`src/rtl/squeeze_bias_sequencer_pkg.sv`:
```
// Shared types and helpers for the fire squeeze-layer bias sequencer.
// Biases are stored sign-magnitude and converted to two's complement before the add.
package squeeze_pkg;

  localparam int unsigned N_CH  = 32;
  localparam int unsigned N_PIX = 729;
  localparam logic [15:0] SM_MAX = 16'h7FFF;

  typedef struct packed {
    logic        sign;
    logic [14:0] mag;
  } sm16_t;

  typedef enum logic [1:0] {
    StIdle,
    StRun,
    StDrain,
    StDone
  } seq_state_t;

  // Negating a zero magnitude yields zero, so 0x8000 (negative zero) maps to 0.
  // Result is sign-extended from w bits so callers may slice any width up to w.
  function automatic logic signed [63:0] sm_to_tc(sm16_t v, int w);
    logic signed [63:0] mag;
    logic signed [63:0] r;
    mag = 64'(v.mag);
    r   = v.sign ? -mag : mag;
    return (r <<< (64 - w)) >>> (64 - w);
  endfunction

endpackage

```
`src/rtl/squeeze_bias_sequencer_bias_relu_sat.sv`:
```
// Two-stage bias-add / ReLU / saturate pipeline with valid-ready flow control.
// Channel tag and last flag travel alongside the data.
module bias_relu_sat
  import squeeze_pkg::*;
#(
  parameter int unsigned AccW = 32,
  parameter int unsigned ChW  = 5
) (
  input  logic            clk,
  input  logic            rst,
  input  logic            in_fire,
  input  logic [AccW-1:0] in_acc,
  input  logic [15:0]     bias,
  input  logic [ChW-1:0]  in_ch,
  input  logic            in_last,
  output logic            s1_adv,
  output logic            out_valid,
  input  logic            out_ready,
  output logic [15:0]     out_data,
  output logic [ChW-1:0]  out_ch,
  output logic            out_last
);

  logic               s2_adv;
  logic signed [63:0] bias_tc;

  logic            s1_v_q, s1_v_d;
  logic [AccW:0]   s1_sum_q, s1_sum_d;
  logic [ChW-1:0]  s1_ch_q, s1_ch_d;
  logic            s1_last_q, s1_last_d;

  logic            s2_v_q, s2_v_d;
  logic [14:0]     s2_res_q, s2_res_d;
  logic [ChW-1:0]  s2_ch_q, s2_ch_d;
  logic            s2_last_q, s2_last_d;

  always_comb begin
    s2_adv  = !s2_v_q | out_ready;
    s1_adv  = !s1_v_q | s2_adv;
    bias_tc = sm_to_tc(sm16_t'(bias), int'(AccW) + 1);

    s1_v_d    = s1_v_q;
    s1_sum_d  = s1_sum_q;
    s1_ch_d   = s1_ch_q;
    s1_last_d = s1_last_q;
    if (s1_adv) begin
      s1_v_d = in_fire;
      if (in_fire) begin
        // One extra bit of headroom: the sum of a full-range acc and a 16-bit bias cannot wrap.
        s1_sum_d  = {in_acc[AccW-1], in_acc} + bias_tc[AccW:0];
        s1_ch_d   = in_ch;
        s1_last_d = in_last;
      end
    end

    s2_v_d    = s2_v_q;
    s2_res_d  = s2_res_q;
    s2_ch_d   = s2_ch_q;
    s2_last_d = s2_last_q;
    if (s2_adv) begin
      s2_v_d = s1_v_q;
      if (s1_v_q) begin
        if (s1_sum_q[AccW]) begin
          s2_res_d = '0;
        end else if (|s1_sum_q[AccW-1:15]) begin
          s2_res_d = SM_MAX[14:0];
        end else begin
          s2_res_d = s1_sum_q[14:0];
        end
        s2_ch_d   = s1_ch_q;
        s2_last_d = s1_last_q;
      end
    end

    out_valid = s2_v_q;
    out_data  = {1'b0, s2_res_q};
    out_ch    = s2_ch_q;
    out_last  = s2_last_q;
  end

  always_ff @(posedge clk) begin
    if (rst) begin
      s1_v_q    <= 1'b0;
      s1_sum_q  <= '0;
      s1_ch_q   <= '0;
      s1_last_q <= 1'b0;
      s2_v_q    <= 1'b0;
      s2_res_q  <= '0;
      s2_ch_q   <= '0;
      s2_last_q <= 1'b0;
    end else begin
      s1_v_q    <= s1_v_d;
      s1_sum_q  <= s1_sum_d;
      s1_ch_q   <= s1_ch_d;
      s1_last_q <= s1_last_d;
      s2_v_q    <= s2_v_d;
      s2_res_q  <= s2_res_d;
      s2_ch_q   <= s2_ch_d;
      s2_last_q <= s2_last_d;
    end
  end

endmodule

```
`src/rtl/squeeze_bias_sequencer.sv`:
```
// Frame sequencer for the fire squeeze layer: counts channels/pixels, selects the
// channel bias and feeds the bias/ReLU/saturate pipeline.
module squeeze_bias_sequencer
  import squeeze_pkg::*;
#(
  parameter int unsigned NCh   = N_CH,
  parameter int unsigned NPix  = N_PIX,
  parameter int unsigned BiasW = 16,
  parameter int unsigned AccW  = 32
) (
  input  logic                    clk,
  input  logic                    rst,
  input  logic                    start,
  output logic                    busy,
  output logic                    done,
  input  logic [NCh*BiasW-1:0]    bias_mem,
  input  logic                    in_valid,
  output logic                    in_ready,
  input  logic [AccW-1:0]         in_acc,
  output logic                    out_valid,
  input  logic                    out_ready,
  output logic [BiasW-1:0]        out_data,
  output logic [$clog2(NCh)-1:0]  out_ch,
  output logic                    out_last
);

  localparam int unsigned ChW  = $clog2(NCh);
  localparam int unsigned PixW = (NPix > 1) ? $clog2(NPix) : 1;

  seq_state_t      state_q, state_d;
  logic [ChW-1:0]  ch_cnt_q, ch_cnt_d;
  logic [PixW-1:0] pix_cnt_q, pix_cnt_d;

  logic             s1_adv;
  logic             in_fire;
  logic             ch_wrap;
  logic             in_is_last;
  logic [BiasW-1:0] bias_sel;

  always_comb begin
    in_ready   = (state_q == StRun) & s1_adv;
    in_fire    = in_valid & in_ready;
    ch_wrap    = (ch_cnt_q == ChW'(NCh - 1));
    in_is_last = ch_wrap & (pix_cnt_q == PixW'(NPix - 1));
    bias_sel   = bias_mem[int'(ch_cnt_q) * BiasW +: BiasW];

    state_d   = state_q;
    ch_cnt_d  = ch_cnt_q;
    pix_cnt_d = pix_cnt_q;
    unique case (state_q)
      StIdle: begin
        if (start) begin
          state_d   = StRun;
          ch_cnt_d  = '0;
          pix_cnt_d = '0;
        end
      end
      StRun: begin
        // Counters park on the final channel/pixel while the pipeline drains.
        if (in_fire) begin
          if (in_is_last) begin
            state_d = StDrain;
          end else if (ch_wrap) begin
            ch_cnt_d  = '0;
            pix_cnt_d = pix_cnt_q + 1'b1;
          end else begin
            ch_cnt_d = ch_cnt_q + 1'b1;
          end
        end
      end
      StDrain: begin
        if (out_valid & out_ready & out_last) state_d = StDone;
      end
      StDone:  state_d = StIdle;
      default: state_d = StIdle;
    endcase

    busy = (state_q == StRun) | (state_q == StDrain);
    done = (state_q == StDone);
  end

  always_ff @(posedge clk) begin
    if (rst) begin
      state_q   <= StIdle;
      ch_cnt_q  <= '0;
      pix_cnt_q <= '0;
    end else begin
      state_q   <= state_d;
      ch_cnt_q  <= ch_cnt_d;
      pix_cnt_q <= pix_cnt_d;
    end
  end

  bias_relu_sat #(
    .AccW (AccW),
    .ChW  (ChW)
  ) u_bias_relu_sat (
    .clk       (clk),
    .rst       (rst),
    .in_fire   (in_fire),
    .in_acc    (in_acc),
    .bias      (bias_sel),
    .in_ch     (ch_cnt_q),
    .in_last   (in_is_last),
    .s1_adv    (s1_adv),
    .out_valid (out_valid),
    .out_ready (out_ready),
    .out_data  (out_data),
    .out_ch    (out_ch),
    .out_last  (out_last)
  );

endmodule

```
`config.mk`:
```
export PLATFORM = ihp-sg13g2
export DESIGN_NAME = squeeze_bias_sequencer
export DESIGN_NICKNAME = d
export VERILOG_FILES = /design/src/rtl/squeeze_bias_sequencer_pkg.sv /design/src/rtl/squeeze_bias_sequencer_bias_relu_sat.sv /design/src/rtl/squeeze_bias_sequencer.sv
export SDC_FILE = /design/constraint.sdc
export NUM_CORES = 1
export LEC_CHECK = 0
export ABC_AREA = 1
export BUFFER_PORTS_ARGS = -buffer_cell sg13g2_buf_2
export CORE_ASPECT_RATIO = 0.75
export CORE_MARGIN = 24
export CORE_UTILIZATION = 50
export DETAILED_ROUTE_END_ITERATION = 10
export PLACE_DENSITY = 0.91
export SLEW_MARGIN = 20
export SYNTH_ARGS = -nofsm -noshare
export SYNTH_HDL_FRONTEND = slang
export SYNTH_SLANG_ARGS = --single-unit
```
`constraint.sdc`:
```
create_clock -name clk -period 4.16 [get_ports clk]
set_clock_uncertainty 0.1 [all_clocks]
set_input_delay 0 -clock clk [delete_from_list [all_inputs] [get_ports clk]]
set_output_delay 0 -clock clk [all_outputs]
set_load 0.02 [all_outputs]
```
* After elaboration in Yosys (flattened, before gate mapping)
Cells that the tools add are included.
** Word-level totals
- Memory bits (read-only) :: 0
- Memories :: 0
- Register bits :: 79
- Input port bits :: 549
- Bits in latches :: 0
- Bits in writable memories :: 0
- Logic and storage cells :: 63
- Output and inout port bits :: 26
** Cells by class
- Equal/unequal tests :: 11
- Bitwise logic cells :: 8
- Multipliers :: 0
- Reductions and logical operators :: 10
- Shift-type cells :: 1
- Multiplexer cells :: 18
- Add/sub/neg operators :: 4
- Divide/modulo/power cells :: 0
- Magnitude comparators :: 0
** Operators with widths (count)
- variable part select 512 x 10 -> 16 bit :: 1
- 2-to-1 mux 10 bit :: 4
- adder 33 bit :: 1
- 2-to-1 mux 33 bit :: 1
- negation 15 -> 33 bit :: 1
- 2-to-1 mux 15 bit :: 2
- 2-to-1 mux 5 bit :: 4
- one-hot mux 10 bit (2 select lines) :: 1
- OR reduction 17 bit :: 1
- adder 10 x 1 -> 10 bit, second input constant :: 1
- == test 10 bit, second input constant :: 1
- one-hot mux 5 bit (2 select lines) :: 1
- 2-to-1 mux 2 bit :: 4
- inequality test 2 bit, second input constant :: 4
- one-hot mux 2 bit (4 select lines) :: 1
- AND reduction 4 bit :: 2
- adder 5 x 1 -> 5 bit, second input constant :: 1
- bitwise AND 1 bit :: 5
- == test 5 bit, second input constant :: 1
- AND reduction 5 bit :: 1
- == test 2 bit, second input constant :: 2
- inequality test 2 x 1 -> 1 bit, second input constant :: 2
- AND reduction 2 bit :: 2
- OR 1 bit :: 3
- other kinds (4) :: 5

* Logic depth before layout (Yosys ltp)
Gate-level depths: netlist (run 1).
- Depth after elaboration :: 7
- Depth in mapped cells :: 43
- Depth with buffers taken out :: 41

* By module
A second synthesis (run 1) with hierarchy kept.
** Second synthesis, totals
- Cells, all modules :: 1730
- Area, all modules :: 18339.1 um^2
** Modules (own cells, without submodules)
- squeeze_bias_sequencer :: cells each 1161, area each 10624.3 um^2, times used 1
- bias_relu_sat :: cells each 569, area each 7714.8 um^2, times used 1

* Least setup slack after synthesis (run 1)
OpenSTA, ideal clock, no wires.
- Path kind :: flip-flop to flip-flop
- Start :: register ch_cnt_q[0]
- End :: register u_bias_relu_sat.s1_sum_q[31]
- Period minus slack after synthesis :: 3.114 ns
- Arrival :: 2.892 ns
- Stages on the path, launching flop included :: 38
- Path slack :: 1.046 ns
- Cell sequence :: dfrbpq_1 > buf_16 > nor2_2 > buf_8 > buf_16 > a21oi_1 > nand3_1 > nand3_1 > nand2_1 > nor2_1 > nor2_1 > o21ai_1 > buf_2 > nand4_1 > nor3_2 > nand2_2 > a21oi_2 > o21ai_1 > [... 2 more ...] > nor2b_2 > buf_8 > xnor2_1 > nor2_1 > nand4_1 > nand2_2 > nand2_1 > nand2_2 > nand2_2 > nand2_2 > nand2_1 > nand2_2 > nand2_2 > nand2_2 > nand2_2 > nand2_2 > nand2_2 > a21oi_2
** On the way
- Longest elaborated chain between the ends :: 4
** RTL lines
- start: declaration :: line squeeze_bias_sequencer.sv:31 : logic [ChW-1:0] ch_cnt_q, ch_cnt_d;
- start signal: assignment :: line squeeze_bias_sequencer.sv:89 : ch_cnt_q <= ch_cnt_d;
- variable part select 512 x 10 -> 16 bit (*) :: line squeeze_bias_sequencer.sv:45 : bias_sel = bias_mem[int'(ch_cnt_q) * BiasW +: BiasW];
- negation 15 -> 33 bit :: line squeeze_bias_sequencer_pkg.sv:27 : r = v.sign ? -mag : mag;
- 2-to-1 mux 33 bit (*) :: line squeeze_bias_sequencer_pkg.sv:27
- adder 33 bit (*) :: line squeeze_bias_sequencer_bias_relu_sat.sv:50 : s1_sum_d = {in_acc[AccW-1], in_acc} + bias_tc[AccW:0];
- end signal: assignment :: line squeeze_bias_sequencer_bias_relu_sat.sv:93 : s1_sum_q <= s1_sum_d;
- end: declaration :: line squeeze_bias_sequencer_bias_relu_sat.sv:28 : logic [AccW:0] s1_sum_q, s1_sum_d;
Every way passes the cells marked *; elsewhere a longest branch is shown, timed or not.
A chain may end at the register's enable or synchronous reset.

* Worst setup path after layout (run 1)
Ends and elaborated chain as after synthesis.

==> results of run 1 <==
## synth_stat cells
cell type  count
tiehi          1
a21oi_2        7
buf_8         17
inv_1         89
or2_1          4
inv_2          2
nand3b_1       4
nor2_2         4
nor3_2         2
or4_1          1
nand3_1      350
nor4_1         5
inv_8          3
a22oi_1       37
tielo          1
inv_4          1
nor3_1        14
buf_16         5
nand2_1      231
nor2b_2        1
nand4_1        6
nor2_1        68
xor2_1        11
o21ai_1       86
dfrbpq_1      79
a21oi_1      187
and2_1         4
nand2b_1     247
a221oi_1       2
buf_1         53
xnor2_1       46
nand2_2       31
buf_4         18
nor2b_1       23
buf_2         42
## flip-flops by register name, summed over array words and instances (netlist names)
name / count
ch_cnt_q: 5
u_bias_relu_sat.s1_last_q: 1
pix_cnt_q: 10
state_q: 2
u_bias_relu_sat.s1_sum_q: 33
u_bias_relu_sat.out_ch: 5
u_bias_relu_sat.s1_ch_q: 5
u_bias_relu_sat.out_valid: 1
u_bias_relu_sat.s1_v_q: 1
u_bias_relu_sat.out_last: 1
u_bias_relu_sat.s2_res_q: 15
## critical path: cells and delay by family (launching register included)
family                    cells  cell delay (ns)
buffers and inverters        15             2.09
and+or+nand+nor              11             0.89
xor gates and xnor gates      1             0.13
AOI/OAI and AO/OA             5             0.46
DFF                           1             0.25
## area by class of cell
class / instances / area [µm²]
multi-input combinational: 1371 / 12500
fill: 1751 / 10400
timing repair buffer: 824 / 7500
sequential: 79 / 3870
clock buffer: 17 / 749
tie: 80 / 581
inverter: 95 / 566
clock inverter: 1 / 5.44
## routing by layer
metal	GRT usage [%]	routed length, µm	vias up
Metal4	1.65	7250	48
Metal3	25.6	32700	1082
Metal5	0.255	677	-
Metal1	-	-	7161
Metal2	39.3	34400	6802
## per-stage QoR
| step | hold WS, ns | TNS [ns] |
|---|---|---|
| 2_1_floorplan | 0.0191 | 0 |
| 3_3_place_gp | 0.109 | 0 |
| 3_5_place_dp | 0.114 | -0.499 |
| 4_1_cts | 0.00101 | 0 |
| 5_1_grt | 0.0264 | -0.186 |
| 6_report | 0.00361 | 0 |
## how the worst max path moves through the flow
stage / slack [ns] / from / endpoint
3_3_place_gp: 0.16 / ch_cnt_q[0] / u_bias_relu_sat.s1_sum_q[31]
6_report: 0.15 / ch_cnt_q[0] / u_bias_relu_sat.s1_sum_q[31]
5_1_grt: -0.07 / ch_cnt_q[0] / u_bias_relu_sat.s1_sum_q[31]
3_5_place_dp: -0.12 / ch_cnt_q[0] / u_bias_relu_sat.s1_sum_q[31]
4_1_cts: 0.009 / ch_cnt_q[0] / u_bias_relu_sat.s1_sum_q[31]
2_1_floorplan: 1.05 / ch_cnt_q[0] / u_bias_relu_sat.s1_sum_q[31]
## power by group
group / total, mW / switching [mW] / internal, mW
logic: 2.91 / 1.69 / 1.22
registers: 1.31 / 0.0734 / 1.23
clock network: 0.823 / 0.247 / 0.575
## kinds of logic (layout without fill, tap and decap cells)
| logic type | Yosys count | after routing | share of synthesized area (%) |
|---|---|---|---|
| other cells | 2 | 80 | 0.0783 |
| compound gates | 319 | 319 | 16.2 |
| xor+xnor | 57 | 57 | 4.46 |
| flops | 79 | 79 | 20.9 |
| simple gates | 995 | 995 | 46.4 |
| buf+inv | 230 | 937 | 12.0 |
## what timing repair did
action	in CTS	in global routing
setup buffers	2	24
hold buffers	29	0
resized for setup	1	56
setup endpoints to repair	8	15
hold endpoints to repair	34	0
pin swaps	0	14
==> run_results.csv, run 1 <==
group,metric,value,unit
run_status,status,"finished with violations",
run_status,violations,"fanout limit",
min_path,worstHoldPathType,"input port to flop",
yosys,yosys_warnings,1,
placement,dp_cells,2394,
yosys,synthesis.area,18500,µm²
worst_setup_path,path_common_cell,"buf_2",
placement,gp_congestion,0.718,
worst_setup_path,arrival,4.09,ns
die,nWellTaps,0,
worst_setup_path,path_max_fanout,8,
placement,port_buffers,573,
die,core,36100,µm²
yosys,synth_area_per_cell,11.0,µm²
yosys,syn-instance-count,1682,
clock_tree,cts_sinks,79,
worst_setup_path,rr_endpoint,"u_bias_relu_sat.s1_sum_q[31]",
clock_tree,cts_buffers,17,
grt,grt_pass1_wl,107000,µm
cells_and_area,diodes,0,
clock_tree,clockBufferDepth,2,
pwr,ir_drop,3.85,mV
sta,max_freq,0.249,GHz
sta,worst_slack,0.149,ns
placement,place_area,24200,µm²
sta,worst_pin_slew,0.440,ns
die,dieArea,58100,µm²
pwr,total_power,5.04,mW
grt,grtUsageTotal,16.3,%
cells_and_area,final_util,71.2,%
sta,hold_viol,0,
sta,post-route-period-util,96.4,%
min_path,worstHoldStart,"in_acc[7]",
worst_setup_path,crit_type,"flop to flop",
pwr,power_density,196,nW/µm²
yosys,ys_seq_area_share,20.9,%
die,die_y,215,µm
die,rows,43,
clock_tree,cts_tree,"built",
clock_tree,clockRootBuffer,"buf_8",
cells_and_area,mostFrequentLayoutCell,"buf_2",
min_path,worst_hold_path.num_cells,5,
worst_setup_path,critPathCaptureType,"flop",
worst_setup_path,reg2reg_slack,0.15,ns
worst_setup_path,r2r_cells,32,
routing,first_pass_iters,5,
sta,final.min_clock_period,4.01,ns
grt,grt-ovfl-total,0,
yosys,synth_seq_cells,79,
grt,grt_pass1_vias,14600,
routing,drtAntennaViolNets,0,
routing,routed_wl,75000,µm
die,die_w,270,µm
worst_setup_path,critPathMaxStageDelay,0.25,ns
routing,viasPerCell,6.12,
min_path,hold_end,"u_bias_relu_sat.s1_sum_q[7]",
routing,drt_first_iter_violations,1522,
cells_and_area,drive_gt1_share,28.7,%
routing,drc,0,
routing,wl_per_cell,30.4,µm
sta,worst_slew_margin_rel,82.4,%
die,start_util,51.3,%
grt,grt_max_degree,17,
cells_and_area,final_cell_mix,"623 x buf_2, 350 x nand3_1, 247 x nand2b_1, 230 x nand2_1, 187 x a21oi_1",
cells_and_area,fin_nets,3017,
yosys,yosysTopAreaCell,"dfrbpq_1",
grt,antenna_found_initial,0,
worst_setup_path,critPathSlowestCell,"dfrbpq_2",
cells_and_area,layoutNonFillerInstCount,2467,
worst_setup_path,required,4.23,ns
clock_tree,clk_latency,0.30,ns
yosys,synth_area_leaders,"dfrbpq_1 21%, nand3_1 17%, nand2b_1 12%, a21oi_1 9.1%, nand2_1 9.0%",
placement,dp_hpwl,63900,µm
sta,drv_fanout,1,
yosys,synth_top_area_share,20.9,%
run,cap_violations,0,
routing,vias,15100,
yosys,synth_cell_type_count,35,
worst_setup_path,reg2reg_from,"ch_cnt_q[0]",
cells_and_area,design_area,25700,µm²
placement,dp_slack,-0.123,ns
clock_tree,cts_max_level,4,
sta,setup_viol,0,
worst_setup_path,start_kind,"flop",
cells_and_area,syn_to_final_growth,38.7,%
die,ios,575,
sta,drv_slew,0,
pwr,leakagePower,845,nW
clock_tree,clk_pin_slew,0.03,ns
Note: power is estimated with default switching activity, not from simulation.
==> inputs of run 2 (changes only) <==
- CELL_PAD_IN_SITES_DETAIL_PLACEMENT: unset -> 1
- CELL_PAD_IN_SITES_GLOBAL_PLACEMENT: unset -> 2
- CORE_UTILIZATION: 50 -> 27
- PLACE_DENSITY: 0.91 -> 0.92
==> run_results.csv, run 2 (synthesized netlist as in run 1, its figures left out) <==
group,metric,value,unit
sta,final.min_clock_period,3.91,ns
sta,drv_fanout,1,
grt,grt_pass1_vias,15300,
worst_setup_path,rr_endpoint,"u_bias_relu_sat.s1_sum_q[31]",
cells_and_area,diodes,0,
worst_setup_path,r2r_cells,38,
worst_setup_path,path_max_fanout,8,
routing,drc,0,
pwr,p_sw_share,40.6,%
clock_tree,clk_pin_slew,0.02,ns
pwr,total_power,5.04,mW
worst_setup_path,start_kind,"flop",
run_status,status,"finished with violations",
pwr,p_comb_share,57.4,%
grt,grtUsageTotal,10.6,%
sta,worst_slew_margin_rel,84.6,%
sta,setup_viol,0,
clock_tree,clockRootBuffer,"buf_16",
pwr,ir_drop,10.8,mV
die,die_w,351,µm
sta,post-route-period-util,94.0,%
sta,max_freq,0.256,GHz
die,dieArea,96400,µm²
cells_and_area,fillCellCount,5475,
worst_setup_path,crit_type,"flop to flop",
worst_setup_path,critPathCaptureType,"flop",
worst_setup_path,critPathMaxStageDelay,0.22,ns
die,nWellTaps,0,
pwr,power_density,198,nW/µm²
routing,vias,14000,
routing,drt_first_iter_violations,865,
run,cap_violations,0,
clock_tree,clk_latency,0.21,ns
clock_tree,clockBufferDepth,2,
cells_and_area,top_register,"u_bias_relu_sat.s1_sum_q",
grt,antenna_found_initial,0,
grt,grt_max_degree,17,
min_path,worstHoldStart,"in_acc[12]",
cells_and_area,largest_reg_flops,33,
die,ios,575,
min_path,worst_hold_path.num_cells,5,
grt,grt-ovfl-total,0,
worst_setup_path,cp_num_buf_inv,13,
clock_tree,cts_tree,"built",
cells_and_area,fin_nets,3009,
sta,hold_viol,0,
sta,worst_pin_slew,0.385,ns
worst_setup_path,reg2reg_slack,0.25,ns
clock_tree,cts_buffers,17,
routing,viasPerCell,5.68,
worst_setup_path,arrival,3.90,ns
routing,routed_wl,81300,µm
die,rows,59,
cells_and_area,syn_to_final_growth,37.4,%
worst_setup_path,required,4.15,ns
pwr,clkPwrFrac,16.7,%
worst_setup_path,critical-path-top-delay-family,"simple AND/OR/NAND/NOR gates",
placement,dp_hpwl,72300,µm
pwr,seqPwrFrac,25.9,%
placement,gp_congestion,0.646,
clock_tree,cts_max_level,4,
cells_and_area,largestRegisters,"u_bias_relu_sat.s1_sum_q: 33 flops, u_bias_relu_sat.s2_res_q: 15 flops, pix_cnt_q: 10 flops",
worst_setup_path,reg2reg_from,"ch_cnt_q[0]",
placement,port_buffers,573,
grt,grt_pass1_wl,116000,µm
cells_and_area,mostFrequentLayoutCell,"buf_2",
die,die_y,275,µm
cells_and_area,final_cell_mix,"616 x buf_2, 350 x nand3_1, 247 x nand2b_1, 230 x nand2_1, 186 x a21oi_1",
routing,first_pass_iters,4,
pwr,p_int,2.99,mW
routing,wl_per_cell,33.1,µm
clock_tree,cts_sinks,79,
min_path,hold_end,"u_bias_relu_sat.s1_sum_q[12]",
min_path,worstHoldPathType,"input port to flop",
run_status,violations,"fanout limit",
die,start_util,27.5,%
cells_and_area,drive_gt1_share,28.6,%
sta,hold_slack,0.0219,ns
worst_setup_path,critPathSlowestCell,"dfrbpq_2",
die,core,67400,µm²
sta,drv_slew,0,
routing,drtAntennaViolNets,0,
pwr,leakagePower,2490,nW
pwr,p_sw,2.05,mW
==> run 2: routing by layer <==
metal / vias to the layer above / routed length [µm] / global-route usage [%]
Metal5: - / 147 / 0
Metal4: 13 / 1930 / 0.183
Metal3: 289 / 38600 / 18.3
Metal2: 6513 / 40600 / 24.3
Metal1: 7157 / - / -
==> run 2: per-stage QoR <==
stage	worst slack, ns	util, %	instance area [µm²]	cells	setup TNS (ns)
2_1_floorplan	1.05	-	19100	1760	0
3_3_place_gp	0.127	36.1	24300	2407	0
3_5_place_dp	-0.0506	36.1	24400	2410	-0.128
4_1_cts	0.00938	37.4	25200	2432	0
5_1_grt	-0.102	37.8	25500	2459	-0.471
6_report	0.251	37.8	25500	2459	0
==> run 2: repair_timing <==
action / 4_1_cts / 5_1_grt
resized for setup: 1 / 36
pin swaps: 0 / 16
hold buffers: 4 / 0
setup buffers: 0 / 27
cloned: 0 / 0
hold endpoints to repair: 6 / 0
setup endpoints to repair: 4 / 15
==> run 2: worst max-delay path by stage <==
stage	start	end	slack, ns	cells past startpoint
after floorplan	ch_cnt_q[0]	u_bias_relu_sat.s1_sum_q[31]	1.05	37
after global placement	ch_cnt_q[1]	u_bias_relu_sat.s1_sum_q[31]	0.13	30
after detailed placement	ch_cnt_q[1]	u_bias_relu_sat.s1_sum_q[31]	-0.05	30
after CTS	ch_cnt_q[1]	u_bias_relu_sat.s1_sum_q[31]	0.009	35
after global routing	ch_cnt_q[1]	u_bias_relu_sat.s1_sum_q[32]	-0.10	38
final	ch_cnt_q[0]	u_bias_relu_sat.s1_sum_q[31]	0.25	38
==> run 2: tightest hold or removal path, delay by kind of cell <==
family,cells,cell delay [ns]
and+or+nand+nor,1,0.07
buffers and inverters,1,0.06
AOI/OAI and AO/OA,2,0.09
xor gates and xnor gates,1,0.08
==> run 2: power groups by stage <==
| stage | combinational, mW | clock (mW) | sequential (mW) |
|---|---|---|---|
| finish | 2.90 | 0.841 | 1.31 |
| global placement | 2.72 | 0 | 1.31 |
| detailed placement | 2.80 | 0 | 1.31 |
| global route | 3.24 | 0.881 | 1.32 |
| CTS | 2.82 | 0.853 | 1.31 |
| floorplan | 2.04 | 0 | 1.30 |
==> run 2: layout make-up <==
cell class | count | area [µm²] | area share (%)
inverter | 95 | 568 | 2.23
timing repair buffer | 816 | 7230 | 28.4
multi-input combinational | 1371 | 12500 | 48.9
sequential | 79 | 3880 | 15.2
clock inverter | 1 | 5.44 | 0.0214
tie | 80 | 581 | 2.28
clock buffer | 17 | 771 | 3.03
==> inputs of run 3 (changes only) <==
- RECOVER_POWER: unset -> 25
==> run_results.csv, run 3 (synthesized netlist as in run 1, its figures left out) <==
group,metric,value,unit
run_status,status,"finished with violations",
run_status,violations,"fanout limit",
cells_and_area,drive_gt1_share,27.7,%
placement,dp_hpwl,72300,µm
worst_setup_path,critPathSlowestCell,"dfrbpq_2",
placement,place_area,24400,µm²
cells_and_area,final_cell_mix,"592 x buf_2, 350 x nand3_1, 247 x nand2b_1, 230 x nand2_1, 209 x buf_1",
sta,max_freq,0.255,GHz
clock_tree,cts_tree,"built",
pwr,power_density,198,nW/µm²
clock_tree,cts_max_level,4,
placement,port_buffers,573,
die,rows,59,
routing,wl_per_cell,33.0,µm
routing,drtAntennaViolNets,0,
sta,worst_slew_margin_rel,84.6,%
die,die_w,351,µm
worst_setup_path,crit_type,"flop to flop",
worst_setup_path,critPathMaxStageDelay,0.22,ns
die,die_y,275,µm
grt,grtUsageTotal,10.6,%
grt,grt_pass1_vias,15300,
grt,grt_pass1_wl,116000,µm
pwr,total_power,5.04,mW
routing,first_pass_iters,4,
pwr,ir_drop,10.8,mV
pwr,leakagePower,2490,nW
clock_tree,clk_pin_slew,0.02,ns
worst_setup_path,path_max_fanout,8,
sta,worst_pin_slew,0.387,ns
routing,drt_first_iter_violations,873,
cells_and_area,diodes,0,
clock_tree,clockBufferDepth,2,
sta,hold_viol,0,
cells_and_area,layoutNonFillerInstCount,2459,
placement,gp_congestion,0.646,
routing,drc,0,
clock_tree,cts_buffers,17,
min_path,worstHoldPathType,"input port to flop",
routing,routed_wl,81300,µm
placement,dp_cells,2410,
grt,antenna_found_initial,0,
worst_setup_path,start_kind,"flop",
sta,final.min_clock_period,3.92,ns
cells_and_area,design_area,25400,µm²
cells_and_area,syn_to_final_growth,37.2,%
routing,vias,14000,
sta,post-route-period-util,94.2,%
worst_setup_path,required,4.15,ns
grt,grt-ovfl-total,0,
die,nWellTaps,0,
die,ios,575,
run,cap_violations,0,
cells_and_area,largest_reg_flops,33,
routing,viasPerCell,5.68,
grt,grt_max_degree,17,
die,dieArea,96400,µm²
worst_setup_path,critPathCaptureType,"flop",
min_path,worst_hold_path.num_cells,4,
die,core,67400,µm²
sta,drv_fanout,1,
worst_setup_path,r2r_cells,38,
clock_tree,cts_sinks,79,
cells_and_area,largestRegisters,"u_bias_relu_sat.s1_sum_q: 33 flops, u_bias_relu_sat.s2_res_q: 15 flops, pix_cnt_q: 10 flops",
clock_tree,clk_latency,0.21,ns
die,start_util,27.5,%
cells_and_area,mostFrequentLayoutCell,"buf_2",
worst_setup_path,arrival,3.91,ns
sta,drv_slew,0,
sta,setup_viol,0,
cells_and_area,top_register,"u_bias_relu_sat.s1_sum_q",
cells_and_area,fin_nets,3009,
clock_tree,clockRootBuffer,"buf_16",
sta,hold_slack,0.0150,ns
run 3: cell types whose count changed in the layout (fill, tap and decap cells not counted):
cell,previous run,this run
buf_2,616,592
buf_1,185,209
run 3: worst max-delay path: cells and delay by family (launching register included):
kind / cells / cell delay [ns]
flops: 1 / 0.22
xor+xnor: 1 / 0.12
buf+inv: 13 / 1.31
simple gates: 16 / 1.33
compound gates: 8 / 0.72
run 3: routing by layer:
layer   global-route usage [%]  wire, µm  vias up
Metal5                       0        50        -
Metal1                       -         -     7155
Metal2                    24.3     40600     6542
Metal4                   0.183      1860        6
Metal3                    18.3     38800      252
run 3: power by group:
| group | internal [mW] | switching [mW] |
|---|---|---|
| clock network | 0.589 | 0.250 |
| registers | 1.24 | 0.0710 |
| logic | 1.16 | 1.73 |
| total | 2.98 | 2.05 |
run 3: layout make-up:
type,instances,area [µm²]
Clock inverter,1,5.44
Timing Repair Buffer,816,7190
Fill cell,5479,42000
Tie cell,80,581
Multi-Input combinational cell,1371,12500
Sequential cell,79,3880
Clock buffer,17,771
Inverter,95,568
run 3: stage by stage:
| step | setup slack (ns) | TNS [ns] | utilization, % |
|---|---|---|---|
| 2_1_floorplan | 1.05 | 0 | - |
| 3_3_place_gp | 0.127 | 0 | 36.1 |
| 3_5_place_dp | -0.0506 | -0.128 | 36.1 |
| 4_1_cts | 0.00938 | 0 | 37.4 |
| 5_1_grt | -0.102 | -0.471 | 37.7 |
| 6_report | 0.241 | 0 | 37.7 |
run 3: repair_timing:
action / in CTS / in global routing
gates resized for setup: 1 / 36
endpoints found under the setup margin: 4 / 15
hold buffers: 4 / 0
hold endpoints to repair: 6 / 0
pin swaps: 0 / 16
setup buffers: 0 / 27
run 3: final timing paths:
path	from	end	slack (ns)
worst max-delay path	ch_cnt_q[0]	u_bias_relu_sat.s1_sum_q[31]	0.24
worst min-delay path	in_valid	u_bias_relu_sat.s1_sum_q[32]	0.01
worst max register to register	ch_cnt_q[0]	u_bias_relu_sat.s1_sum_q[31]	0.24
worst min register to register	u_bias_relu_sat.out_ch[1]	u_bias_relu_sat.out_ch[1]	0.18
